$ cat config.mk
export PLATFORM = ihp-sg13g2
export DESIGN_NAME = perf_counter_reader
export DESIGN_NICKNAME = d
export VERILOG_FILES = /design/src/rtl/perf_counter_reader.sv
export SDC_FILE = /design/constraint.sdc
export NUM_CORES = 1
export LEC_CHECK = 0
export ABC_AREA = 1
export CORE_ASPECT_RATIO = 0.6
export CORE_UTILIZATION = 42
export DETAILED_ROUTE_END_ITERATION = 10
export DONT_BUFFER_PORTS = 1
export GPL_ROUTABILITY_DRIVEN = 0
export PLACE_DENSITY = 0.61
export SYNTH_ARGS = -nofsm -noshare
export SYNTH_HDL_FRONTEND = slang
export SYNTH_SLANG_ARGS = --single-unit
$ cat constraint.sdc
create_clock -name clk -period 5 [get_ports clk]
set_input_delay 0.5 -clock clk [delete_from_list [all_inputs] [get_ports clk]]
set_output_delay 0.5 -clock clk [all_outputs]
set_load 0.005 [all_outputs]
$ cat src/rtl/perf_counter_reader.sv
// perf_counter_reader
// Request/response read port for the three 20-bit event counters.
// A SNAPSHOT copies all three live counters into shadow registers on one edge,
// so reads of the shadows always return values that belong together.
// Wrap-around of each live counter is detected every cycle and recorded in a
// sticky overflow bit. READ_OVF returns those bits and then clears them.
module perf_counter_reader #(
    parameter int CNT_W = 20
) (
    input  logic             clk,
    input  logic             reset,
    input  logic [CNT_W-1:0] instr_cnt,
    input  logic [CNT_W-1:0] mem_acc_cnt,
    input  logic [CNT_W-1:0] mem_corr_cnt,
    input  logic             req_valid,
    output logic             req_ready,
    input  logic [2:0]       req_op,
    output logic             resp_valid,
    input  logic             resp_ready,
    output logic [CNT_W-1:0] resp_data,
    output logic             resp_err
);

    typedef enum logic {
        IDLE = 1'b0,
        RESP = 1'b1
    } state_t;

    localparam logic [2:0] OP_RD_INSTR = 3'd0;
    localparam logic [2:0] OP_RD_ACC   = 3'd1;
    localparam logic [2:0] OP_RD_CORR  = 3'd2;
    localparam logic [2:0] OP_SNAPSHOT = 3'd3;
    localparam logic [2:0] OP_READ_OVF = 3'd4;

    state_t           state_q, state_d;
    logic [CNT_W-1:0] resp_data_q, resp_data_d;
    logic             resp_err_q, resp_err_d;
    logic [CNT_W-1:0] sh_instr_q, sh_instr_d;
    logic [CNT_W-1:0] sh_acc_q, sh_acc_d;
    logic [CNT_W-1:0] sh_corr_q, sh_corr_d;
    logic [2:0]       ovf_q, ovf_d;
    logic [CNT_W-1:0] prev_instr_q, prev_acc_q, prev_corr_q;
    logic [2:0]       wrap;
    logic             accept;

    // A wrap is the step from all-ones straight to zero, seen against last cycle's value.
    always_comb begin
        wrap[0] = (prev_instr_q == {CNT_W{1'b1}}) && (instr_cnt    == '0);
        wrap[1] = (prev_acc_q   == {CNT_W{1'b1}}) && (mem_acc_cnt  == '0);
        wrap[2] = (prev_corr_q  == {CNT_W{1'b1}}) && (mem_corr_cnt == '0);
    end

    assign accept     = (state_q == IDLE) && req_valid;
    assign req_ready  = (state_q == IDLE);
    assign resp_valid = (state_q == RESP);
    assign resp_data  = resp_data_q;
    assign resp_err   = resp_err_q;

    // Next state: execute the op on the accept edge, hold the response until it is taken.
    always_comb begin
        state_d     = state_q;
        resp_data_d = resp_data_q;
        resp_err_d  = resp_err_q;
        sh_instr_d  = sh_instr_q;
        sh_acc_d    = sh_acc_q;
        sh_corr_d   = sh_corr_q;
        ovf_d       = ovf_q | wrap;
        case (state_q)
            IDLE: begin
                if (accept) begin
                    state_d     = RESP;
                    resp_data_d = '0;
                    resp_err_d  = 1'b0;
                    case (req_op)
                        OP_RD_INSTR: resp_data_d = sh_instr_q;
                        OP_RD_ACC:   resp_data_d = sh_acc_q;
                        OP_RD_CORR:  resp_data_d = sh_corr_q;
                        OP_SNAPSHOT: begin
                            sh_instr_d = instr_cnt;
                            sh_acc_d   = mem_acc_cnt;
                            sh_corr_d  = mem_corr_cnt;
                        end
                        OP_READ_OVF: begin
                            // Return the flags as they were, but keep any wrap landing on this edge.
                            resp_data_d = {{(CNT_W-3){1'b0}}, ovf_q};
                            ovf_d       = wrap;
                        end
                        default: resp_err_d = 1'b1;
                    endcase
                end
            end
            RESP: begin
                if (resp_ready) begin
                    state_d = IDLE;
                end
            end
            default: state_d = IDLE;
        endcase
    end

    // State, shadow, overflow and previous-value registers.
    always_ff @(posedge clk or posedge reset) begin
        if (reset) begin
            state_q      <= IDLE;
            resp_data_q  <= '0;
            resp_err_q   <= 1'b0;
            sh_instr_q   <= '0;
            sh_acc_q     <= '0;
            sh_corr_q    <= '0;
            ovf_q        <= '0;
            prev_instr_q <= '0;
            prev_acc_q   <= '0;
            prev_corr_q  <= '0;
        end else begin
            state_q      <= state_d;
            resp_data_q  <= resp_data_d;
            resp_err_q   <= resp_err_d;
            sh_instr_q   <= sh_instr_d;
            sh_acc_q     <= sh_acc_d;
            sh_corr_q    <= sh_corr_d;
            ovf_q        <= ovf_d;
            prev_instr_q <= instr_cnt;
            prev_acc_q   <= mem_acc_cnt;
            prev_corr_q  <= mem_corr_cnt;
        end
    end

endmodule

==> results of run 1 <==
kinds of logic (layout without fill, tap and decap cells):
| kind of cell | Yosys count | count (layout) | share of synthesized area [%] |
|---|---|---|---|
| and+or+nand+nor | 223 | 223 | 16.3 |
| DFF | 145 | 145 | 68.1 |
| buffers and inverters | 92 | 188 | 5.44 |
| AOI/OAI and AO/OA | 114 | 114 | 10.2 |
worst max-delay path, cell delays in order (launching register included):
cell and delay, ns:
dfrbpq_1 0.19, inv_2 0.05, nand2_1 0.15, nor4_2 0.30, buf_1 0.21, buf_1 0.15
buf_1 0.15, buf_1 0.18, buf_1 0.18, nor2_1 0.06, a21oi_1 0.07
area by class of cell:
class | count | area (sq um)
Fill cell | 1319 | 11600
Sequential cell | 145 | 7100
Multi-Input combinational cell | 337 | 2770
Clock buffer | 49 | 1500
Inverter | 71 | 388
Timing Repair Buffer | 53 | 385
Clock inverter | 15 | 81.6
cells in the final DEF, fill, tap and decap left out:
cell type  netlist  final
dfrbpq_1       145    145
buf_16           0     16
nor3_2           2      2
nor3_1           2      2
buf_1            9     53
buf_8            0     33
a21oi_1         87     87
a22oi_1         17     17
nand2_1         84     84
nor2b_1          9      9
nand3_1          9      9
nor2_1         112    112
o21ai_1         10     10
nand4_1          3      3
inv_1           70     85
nand2b_1         1      1
nor4_2           1      1
inv_2            1      1
sequential cells by signal, indices dropped and copies added (netlist names):
register / cells
prev_instr_q: 20
resp_err: 1
ovf_q: 3
sh_acc_q: 20
sh_corr_q: 20
resp_data: 20
prev_corr_q: 20
resp_valid: 1
sh_instr_q: 20
prev_acc_q: 20
report_power, final:
group / total (uW) / switching, uW / internal [uW]
sequential: 1890 / 86.6 / 1810
clock: 1370 / 412 / 956
combinational: 181 / 108 / 73.7
synth_stat cells, drive strengths merged:
cell type    n  area share, %
a22oi       17            1.8
nor2       112            7.8
dfrbpq     145             68
nand3        9           0.78
nand2       84            5.8
a21oi       87            7.6
nor2b        9           0.78
nand4        3           0.31
nor4         1           0.21
nor3         4           0.49
inv         71            3.7
o21ai       10           0.87
buf         21            1.7
nand2b       1          0.087
worst max path at each step:
stage                          end  slack [ns]  cells past startpoint
CTS                 sh_instr_q[10]        3.15                     10
global placement     sh_instr_q[8]        3.04                      9
finish              sh_instr_q[10]        3.18                     10
floorplan                 ovf_q[0]        1.82                      1
detailed placement    sh_acc_q[13]        2.93                      9
global route        sh_instr_q[10]        2.98                     10
routing by layer:
metal   up-vias  share of wire, %
Metal1     2134                 -
Metal2     1884                49
Metal3       31                50
Metal4        0              0.69
Metal5        -                 0
through the flow:
stage	total power [uW]	std cells	setup WS, ns
finish	3440	670	3.18
global placement	2080	606	3.04
detailed placement	2090	606	2.93
floorplan	2010	574	1.82
CTS	3460	670	3.15
global route	3560	670	2.98
==> summary.txt, run 1 <==
Detailed routing
  • Metal3 WL: 10.5 mm
  • Antenna viol nets, final: 0
  • Metal4 wire length: 143 um
  • Routed len/inst: 31.0 um
  • Remaining DRCs: 0
  • Metal2 WL: 10.1 mm
  • Drt pass-1 iters: 4
  • WL final: 20.7 mm
  • Initial DRC Count: 205
  • Vias: 4049
  • Via-to-Cell Ratio: 6.04

Logic synthesis
  • Mean post-synth cell area: 18.2 sq um
  • Synthesized area: 10400 sq um
  • Post-Syn Instances: 574
  • Seq/Total Area, Yosys: 68.1%
  • #FFs+latches synth: 145
  • Syn nets: 641
  • Warnings from Yosys: 1
  • Cell variety after synth: 18

GRT
  • Vias in the first global route: 4418
  • GRT Total Usage: 7.66%
  • Metal4 GRT Util: 0%
  • Largest net degree at the start of global routing: 17
  • Initial antenna violation count: 0
  • Global-route wire length before repair: 31.9 mm
  • Routing usage on Metal2: 17.2%
  • Grt total ovfl: 0
  • Global routing's busiest layer: Metal2
  • GR Util Metal3: 13.8%

Critical path
  • CP arrival: 2.06 ns
  • Reg2reg end: sh_instr_q[10]
  • Worst endpoint required time: 5.24 ns
  • Critical Path End Type: register
  • Worst-path fanout max: 8
  • Reg2reg setup slack: 3.18 ns
  • Worst setup startpoint: resp_valid
  • Worst R2R Start: resp_valid
  • Crit Path Class: register to register
  • Crit start category: register
  • Reg2Reg Depth: 10

Hold path
  • Hold Crit Class: input pin to register
  • Hold_sp: mem_corr_cnt[16]
  • Hold depth: 0
  • Hold Path End: prev_corr_q[16]

STA
  • Final slew viol count: 0
  • Fin Hold WS: 0.160 ns
  • Final worst-path cycle share: 36.4%
  • Setup TNS: 0 ns
  • Worst-Margin Slew: 0.480 ns
  • Final setup vio count: 0
  • Final Hold Fails: 0
  • Clock Skew: 0.00690 ns
  • Period minus WS final: 1.82 ns
  • Max-fanout violation count: 1
  • F_max: 0.550 GHz
  • RSZ-0062 raised after global routing: no
  • Max_slew headroom: 80.9%

Floorplan
  • Die Wd: 239 um
  • Tapcell count: 0
  • Number of I/O pins: 90
  • Initial Utilization: 43.9%
  • Core area: 23800 sq um
  • Height of the die: 157 um
  • Row count: 31
  • Die ar.: 37500 sq um

Placement
  • IO buf count: 0
  • DPL Wire Length: 16.4 mm
  • Cell Area, Placed: 10600 sq um

Finish
  • Area delta synth->final: 17.2%
  • Cell area after layout: 12200 sq um
  • Fraction of layout cells with a size suffix above 1: 7.91%
  • Final core occ: 51.4%
  • Nets: 724
  • Ant. Diodes: 0

CTS
  • Root buf cell: buf_8
  • Clock sink total: 145
  • # hold bufs at CTS: 0
  • H-Tree Level Count: 5
  • Number of post-CTS setup repair buffers: 0
  • CTS tree: done
  • Clk buf depth: 3
  • Post-CTS resize count: 0
  • CTS clk-pin slew, worst paths: 0.02 ns
  • Clock Latency Late Sink: 0.37 ns
  • CTS Buf Count: 49

Power
  • Peak VDD IR: 3.29 mV
  • PD cells: 282 nW/um^2
  • Leak: 0.803 uW

Job
  • Max_cap viols: 0

Outcome
  • Outcome: finished, violations left
  • Failing checks: max-fanout violations
No activity file was read; power rests on OpenSTA's default activity.
==> run 2, diff against run 1 <==
--- a/config.mk
+++ b/config.mk
@@ -5,13 +5,13 @@
 export SDC_FILE = /design/constraint.sdc
 export NUM_CORES = 1
 export LEC_CHECK = 0
-export ABC_AREA = 1
+export ABC_AREA = 0
 export CORE_ASPECT_RATIO = 0.6
 export CORE_UTILIZATION = 42
 export DETAILED_ROUTE_END_ITERATION = 10
 export DONT_BUFFER_PORTS = 1
 export GPL_ROUTABILITY_DRIVEN = 0
-export PLACE_DENSITY = 0.61
+export PLACE_DENSITY = 0.64
 export SYNTH_ARGS = -nofsm -noshare
 export SYNTH_HDL_FRONTEND = slang
 export SYNTH_SLANG_ARGS = --single-unit
==> constraint.sdc (replaced) <==
create_clock -name clk -period 1.5 [get_ports clk]
set_input_delay 0.15 -clock clk [delete_from_list [all_inputs] [get_ports clk]]
set_output_delay 0.15 -clock clk [all_outputs]
set_load 0.005 [all_outputs]
==> run 2 against run 1 <==
Effect of this change:
- the flow still finishes with violations (max-fanout violations)
- synthesized area down 2.9%
- via count down 11%
- cell count down 19%
- total power rose to 3.4 times the previous value
- sequential share of layout area down 3.2 points
- routed wire length up 9.4%
- cell area up 5.8%
- clock-buffer cell count unchanged
- clock power rose to 3.3 times the previous value
- fmax up 44%
- utilization up 3.8 points
- combinational power rose to 4.3 times the previous value
- largest power group unchanged
- highest routed layer unchanged
==> summary.txt, run 2 <==
Outcome
  • Outcome: finished, violations left (unchanged)
  • Failing checks: max-fanout violations (unchanged)

Placement
  • IO buf count: 0 (unchanged)
  • DPL Wire Length: 15.8 mm (was 16.4 mm)
  • Placed Cells: 414 (was 606)

Detailed routing
  • Initial DRC Count: 115 (was 205)
  • Via-to-Cell Ratio: 6.68 (was 6.04)
  • Routed len/inst: 41.9 um (was 31.0 um)
  • Antenna viol nets, final: 0 (unchanged)
  • Remaining DRCs: 0 (unchanged)
  • WL final: 22.7 mm (was 20.7 mm)
  • Drt pass-1 iters: 4 (unchanged)
  • Vias: 3620 (was 4049)

STA
  • Max-fanout violation count: 1 (unchanged)
  • Worst-Margin Slew: 0.265 ns (was 0.480 ns)
  • Final worst-path cycle share: 84.0% (was 36.4%)
  • RSZ-0062 raised after global routing: no (unchanged)
  • Final setup vio count: 0 (unchanged)
  • Setup TNS: 0 ns (unchanged)
  • Period minus WS final: 1.26 ns (was 1.82 ns)
  • F_max: 0.794 GHz (was 0.550 GHz)
  • Max_slew headroom: 89.4% (was 80.9%)
  • Final slew viol count: 0 (unchanged)
  • Clock Skew: 0.00473 ns (was 0.00690 ns)
  • Final Hold Fails: 0 (unchanged)

Logic synthesis
  • Main synth FF type: dfrbpq_1 (unchanged)
  • Synthesized area: 10100 sq um (was 10400 sq um)
  • Post-synth top cells: 145 x dfrbpq_1, 82 x mux2_1, 22 x a22oi_1 (was 145 x dfrbpq_1, 112 x nor2_1, 87 x a21oi_1)
  • Syn nets: 450 (was 641)
  • Post-Syn Instances: 383 (was 574)
  • #FFs+latches synth: 145 (unchanged)
  • Warnings from Yosys: 1 (unchanged)
  • Seq/Total Area, Yosys: 70.1% (was 68.1%)
  • Main area contributors after synthesis: dfrbpq_1 70%, mux2_1 15%, a22oi_1 2.4%, nand4_1 1.9%, o21ai_1 1.8% (was dfrbpq_1 68%, nor2_1 7.8%, a21oi_1 7.6%, nand2_1 5.8%, inv_1 3.7%)
  • Yosys top cell area share: 70.1% (was 68.1%)
  • Mean post-synth cell area: 26.5 sq um (was 18.2 sq um)
  • Most frequent cell after synthesis: dfrbpq_1 (unchanged)
  • Cell variety after synth: 23 (was 18)
  • Leading area contributor after synthesis: dfrbpq_1 (unchanged)

Power
  • Leak: 0.780 uW (was 0.803 uW)
  • Total Power: 11600 uW (was 3440 uW)
  • PD cells: 899 nW/um^2 (was 282 nW/um^2)
  • Peak VDD IR: 7.42 mV (was 3.29 mV)

Critical path
  • Worst R2R Start: resp_valid (unchanged)
  • Reg2reg end: sh_instr_q[4] (was sh_instr_q[10])
  • Crit Path Class: register to register (unchanged)
  • Slowest cell on crit path: and4_1 (was nor4_2)
  • Sum of buffers and inverters on the critical path: 2 (was 6)
  • Largest stage delay, worst path: 0.23 ns (was 0.30 ns)
  • Reg2Reg Depth: 5 (was 10)
  • Reg2reg setup slack: 0.24 ns (was 3.18 ns)
  • Worst-path fanout max: 8 (unchanged)
  • Worst-path cell chain: nor2b_2 > and4_1 > buf_2 > buf_1 > mux2_1 (was inv_2 > nand2_1 > nor4_2 > buf_1 > buf_1 > buf_1 > buf_1 > buf_1 > nor2_1 > a21oi_1)
  • CP arrival: 1.51 ns (was 2.06 ns)
  • Critical Path End Type: register (unchanged)
  • Worst endpoint required time: 1.75 ns (was 5.24 ns)
  • Crit start category: register (unchanged)
  • Critical path's top delay family: simple AND/OR/NAND/NOR gates (was buffers and inverters)

CTS
  • Clock Latency Late Sink: 0.37 ns (about the same)
  • Number of post-CTS setup repair buffers: 0 (unchanged)
  • Post-CTS resize count: 0 (unchanged)
  • Clk buf depth: 3 (unchanged)
  • Root buf cell: buf_8 (unchanged)
  • CTS clk-pin slew, worst paths: 0.02 ns (about the same)
  • CTS tree: done (unchanged)
  • H-Tree Level Count: 5 (unchanged)
  • Clock sink total: 145 (unchanged)
  • CTS Buf Count: 49 (unchanged)

Hold path
  • Hold Path End: resp_data[1] (was prev_corr_q[16])
  • Hold Crit Class: input pin to register (unchanged)
  • Hold_sp: req_op[2] (was mem_corr_cnt[16])
  • Hold depth: 2 (was 0)

GRT
  • Grt total ovfl: 0 (unchanged)
  • Largest net degree at the start of global routing: 26 (was 17)
  • GRT Total Usage: 8.48% (was 7.66%)
  • Vias in the first global route: 3952 (was 4418)
  • Initial antenna violation count: 0 (unchanged)
  • Global-route wire length before repair: 33.0 mm (was 31.9 mm)

Finish
  • Final core occ: 55.2% (was 51.4%)
  • Most frequent cells in the layout: 145 x dfrbpq_1, 82 x mux2_1, 64 x dlygate4sd3_1 (was 145 x dfrbpq_1, 112 x nor2_1, 87 x a21oi_1)
  • FILL cells: 1134 (was 1319)
  • Area delta synth->final: 27.7% (was 17.2%)
  • Ant. Diodes: 0 (unchanged)
  • Nets: 596 (was 724)
  • Fraction of layout cells with a size suffix above 1: 11.4% (was 7.91%)
  • Finished Layout Cells: 542 (was 670)
  • Commonest non-fill, non-tap cell in the layout: dfrbpq_1 (unchanged)

Floorplan
  • Number of I/O pins: 90 (unchanged)
  • Die ar.: 36600 sq um (was 37500 sq um)
  • Height of the die: 155 um (was 157 um)
  • Tapcell count: 0 (unchanged)
  • Die Wd: 236 um (was 239 um)
  • Row count: 31 (unchanged)
  • Initial Utilization: 43.2% (was 43.9%)
  • Core area: 23500 sq um (was 23800 sq um)

Job
  • Max_cap viols: 0 (unchanged)
## run 2: cell count changes in the layout (fill, tap and decap cells not counted), moves of 15 or more
cell	previous run	this run
nor2_1	112	9
nand2_1	84	20
buf_1	53	36
a21oi_1	87	2
dlygate4sd3_1	0	64
inv_1	85	28
mux2_1	0	82
nand4_1	3	18
## run 2: cell families (layout without fill, tap and decap cells)
family,Yosys count,count (layout),share of synthesized area [%]
flops,145,145,70.1
mux,82,82,14.7
simple gates,80,80,7.40
compound gates,46,46,4.58
buf+inv,30,189,3.24
## run 2: worst register-to-register path, stage delays in order, from the launching register on
cell and delay [ns]:
dfrbpq_1 0.20, nor2b_2 0.14, and4_1 0.23, buf_2 0.17, buf_1 0.20, mux2_1 0.20
## run 2: cell type report
class | count | area (sq um) | share of cell area (%)
clock buffer | 49 | 1500 | 11.6
clock inverter | 15 | 81.6 | 0.631
inverter | 14 | 81.6 | 0.631
multi-input combinational | 208 | 2700 | 20.9
sequential | 145 | 7100 | 54.9
timing repair buffer | 111 | 1460 | 11.3
## run 2: metal layers
| layer | routed length, um | GRT usage, % | vias up |
|---|---|---|---|
| Metal5 | 0 | 0 | - |
| Metal4 | 440 | 0.193 | 0 |
| Metal3 | 11700 | 15.6 | 76 |
| Metal2 | 10600 | 18.3 | 1728 |
| Metal1 | - | - | 1816 |
## run 2: how the worst max path moves through the flow
| stage | from | to | slack [ns] | cells past startpoint |
|---|---|---|---|---|
| global route | resp_valid | sh_instr_q[4] | 0.17 | 5 |
| global placement | resp_valid | sh_corr_q[9] | 0.29 | 5 |
| finish | resp_valid | sh_instr_q[4] | 0.24 | 5 |
| floorplan | reset | ovf_q[0] | 0.51 | 1 |
| CTS | resp_valid | sh_corr_q[1] | 0.26 | 5 |
| detailed placement | resp_valid | sh_corr_q[10] | 0.27 | 5 |
## run 2: metrics by stage
step,area [sq um],hold WS (ns),setup WS [ns]
finish,12900,0.0163,0.240
global route,12900,0.00164,0.170
CTS,12900,0.00137,0.255
detailed placement,10300,0.183,0.269
global placement,10300,0.183,0.289
floorplan,10100,0.182,0.510
## run 2: power breakdown
group / switching, uW / internal, uW / total [uW]
Clock: 1380 / 3190 / 4570
Sequential: 258 / 6020 / 6280
Combinational: 303 / 480 / 783
## run 2: timing repair
| action | 4_1_cts | 5_1_grt |
|---|---|---|
| endpoints found under the setup margin | 0 | 0 |
| hold endpoints to repair | 123 | 0 |
| hold buffers | 64 | 0 |
==> run 3, diff against run 2 <==
==> constraint.sdc (replaced) <==
create_clock -name clk -period 1 [get_ports clk]
set_input_delay 0.1 -clock clk [delete_from_list [all_inputs] [get_ports clk]]
set_output_delay 0.1 -clock clk [all_outputs]
set_load 0.005 [all_outputs]
==> run 3 against run 2 <==
Effect of this change:
- the flow finishes with violations (negative hold slack, max-fanout violations)
- cell count increased by 1.3%
- non-clock buffer count grew 7
- clock skew increased by 0.0051 ns
- utilization increased by 1.2 points
- largest power group unchanged
- routed wire length is 4.7% lower
- cell area up 2.1%
- die area unchanged
- global-route usage fell by 0.38 points
==> summary.txt, run 3 (synthesized netlist as in run 2, its figures left out) <==
CTS
  • Clock Latency Late Sink: 0.37 ns (about the same)
  • Clock sink total: 145 (unchanged)
  • CTS clk-pin slew, worst paths: 0.02 ns (about the same)
  • Root buf cell: buf_8 (unchanged)
  • CTS Buf Count: 49 (unchanged)
  • H-Tree Level Count: 5 (unchanged)
  • Clk buf depth: 3 (unchanged)
  • CTS tree: done (unchanged)

STA
  • Clock Skew: 0.00979 ns (was 0.00473 ns)
  • Max_slew headroom: 89.4% (about the same)
  • Final worst-path cycle share: 98.6% (was 84.0%)
  • Period minus WS final: 0.986 ns (was 1.26 ns)
  • F_max: 1.01 GHz (was 0.794 GHz)
  • Fin Hold WS: -0.00404 ns (was 0.0163 ns)
  • Worst-Margin Slew: 0.266 ns (was 0.265 ns)
  • Final setup vio count: 0 (unchanged)
  • Setup WS post-layout: 0.0137 ns (was 0.240 ns)
  • Max-fanout violation count: 1 (unchanged)
  • RSZ-0062 raised after global routing: yes (was no)
  • Final Hold Fails: 1 (was 0)
  • Final slew viol count: 0 (unchanged)

Hold path
  • Hold Path End: ovf_q[2] (was resp_data[1])
  • Hold_sp: mem_corr_cnt[10] (was req_op[2])
  • Hold depth: 3 (was 2)
  • Hold Crit Class: input pin to register (unchanged)

Placement
  • Worst slack, placed: -0.0426 ns (was 0.269 ns)
  • DPL Wire Length: 15.6 mm (was 15.8 mm)
  • IO buf count: 0 (unchanged)

Floorplan
  • Die Wd: 236 um (unchanged)
  • Height of the die: 155 um (unchanged)
  • Number of I/O pins: 90 (unchanged)
  • Initial Utilization: 43.2% (unchanged)
  • Tapcell count: 0 (unchanged)
  • Die ar.: 36600 sq um (unchanged)
  • Row count: 31 (unchanged)
  • Core area: 23500 sq um (unchanged)

Critical path
  • Slowest cell on crit path: and4_2 (was and4_1)
  • CP arrival: 1.23 ns (was 1.51 ns)
  • Worst setup startpoint: resp_valid (unchanged)
  • Worst R2R Start: resp_valid (unchanged)
  • Critical Path End Type: register (unchanged)
  • Largest stage delay, worst path: 0.23 ns (about the same)
  • Crit start category: register (unchanged)
  • Reg2reg end: sh_corr_q[7] (was sh_instr_q[4])
  • Reg2reg setup slack: 0.01 ns (was 0.24 ns)
  • Reg2Reg Depth: 5 (unchanged)
  • Crit Path Class: register to register (unchanged)
  • Worst endpoint required time: 1.24 ns (was 1.75 ns)
  • Worst-path fanout max: 8 (unchanged)
  • Worst-path cell chain: nor2b_2 > and4_2 > buf_4 > buf_16 > mux2_1 (was nor2b_2 > and4_1 > buf_2 > buf_1 > mux2_1)

Power
  • Sw Ratio: 16.6% (was 16.7%)
  • Cell Int Power: 14600 uW (was 9690 uW)
  • Clock share of power: 39.2% (was 39.3%)
  • Leak: 0.773 uW (was 0.780 uW)
  • Net Sw Power: 2910 uW (was 1940 uW)
  • PD cells: 1320 nW/um^2 (was 899 nW/um^2)
  • Peak VDD IR: 19.7 mV (was 7.42 mV)
  • Comb pwr share: 7.0% (was 6.7%)
  • Reg power frac: 53.9% (was 54.0%)

Finish
  • Final core occ: 56.3% (was 55.2%)
  • Ant. Diodes: 0 (unchanged)
  • Commonest non-fill, non-tap cell in the layout: dfrbpq_1 (unchanged)
  • Fraction of layout cells with a size suffix above 1: 16.6% (was 11.4%)
  • Nets: 603 (was 596)
  • Area delta synth->final: 30.4% (was 27.7%)
  • FILL cells: 1115 (was 1134)
  • Most frequent cells in the layout: 145 x dfrbpq_1, 82 x mux2_1, 67 x dlygate4sd3_1 (was 145 x dfrbpq_1, 82 x mux2_1, 64 x dlygate4sd3_1)

GRT
  • Initial antenna violation count: 0 (unchanged)
  • GRT Total Usage: 8.10% (was 8.48%)
  • Global-route wire length before repair: 32.4 mm (was 33.0 mm)
  • Largest net degree at the start of global routing: 26 (unchanged)
  • Vias in the first global route: 4009 (was 3952)
  • Grt total ovfl: 0 (unchanged)

Detailed routing
  • Drt pass-1 iters: 6 (was 4)
  • Metal4 wire length: 223 um (was 440 um)
  • Metal2 WL: 10.4 mm (was 10.6 mm)
  • Metal3 WL: 11.0 mm (was 11.7 mm)
  • Initial DRC Count: 180 (was 115)
  • WL final: 21.6 mm (was 22.7 mm)
  • Routed len/inst: 39.4 um (was 41.9 um)
  • Via-to-Cell Ratio: 6.53 (was 6.68)
  • Remaining DRCs: 0 (unchanged)
  • Vias: 3585 (was 3620)
  • Antenna viol nets, final: 0 (unchanged)

Outcome
  • Failing checks: negative hold slack, max-fanout violations (was max-fanout violations)
  • Outcome: finished, violations left (unchanged)

Job
  • Max_cap viols: 0 (unchanged)
-- run 3: cell types whose count changed in the layout (fill, tap and decap cells not counted), sizes merged --
cell and delta:
buf +4, dlygate4sd3 +3
-- run 3: power groups by stage --
stage / clock network [uW] / logic, uW / registers [uW]
floorplan: 0 / 797 / 9290
global placement: 0 / 969 / 9460
detailed placement: 0 / 994 / 9470
CTS: 6870 / 1220 / 9430
global route: 7180 / 1330 / 9500
finish: 6840 / 1220 / 9410
-- run 3: layout make-up --
| cell class | count | area, sq um | share of cell area, % |
|---|---|---|---|
| clock buffers | 49 | 1500 | 11.4 |
| repair buffers | 118 | 1690 | 12.8 |
| inverters | 14 | 83.5 | 0.632 |
| flip-flops and latches | 145 | 7100 | 53.8 |
| clock inverters | 15 | 81.6 | 0.618 |
| multi-input cells | 208 | 2740 | 20.8 |
-- run 3: how the worst max path moves through the flow --
stage                   endpoint  slack [ns]  cells past startpoint
global route            ovf_q[0]       -0.02                      5
finish              sh_corr_q[7]        0.01                      5
floorplan               ovf_q[0]        0.06                      1
detailed placement      ovf_q[1]       -0.04                      5
global placement        ovf_q[1]       -0.06                      5
CTS                 sh_acc_q[11]        0.01                      5
-- run 3: routing by layer --
layer / share of wire [%] / global-route usage, %
Metal3: 51 / 15.0
Metal5: 0 / 0
Metal2: 48 / 17.6
Metal4: 1.0 / 0
-- run 3: worst max-delay path: cells and delay by family, from the launching register on --
kind                   cells  cell delay (ns)
muxes                      1             0.15
DFF                        1             0.18
buffers and inverters      2             0.25
and+or+nand+nor            2             0.28
-- run 3: metrics by stage --
step           power, uW  cells  cell area, sq um  setup TNS [ns]  hold slack, ns
3_5_place_dp       10500    418             10500         -0.0709           0.133
6_report           17500    549             13200               0        -0.00404
3_3_place_gp       10400    418             10500         -0.0564           0.133
4_1_cts            17500    549             13200               0        0.000274
2_1_floorplan      10100    383             10100               0           0.132
5_1_grt            18000    549             13200          -0.100          0.0147
-- run 3: repair_timing --
| item | CTS | global route |
|---|---|---|
| endpoints found under the hold margin | 129 | 0 |
| endpoints found under the setup margin | 11 | 51 |
| hold buffers | 67 | 0 |
| resized for setup | 1 | 7 |
| setup buffers | 0 | 0 |
| pin swaps | 0 | 1 |
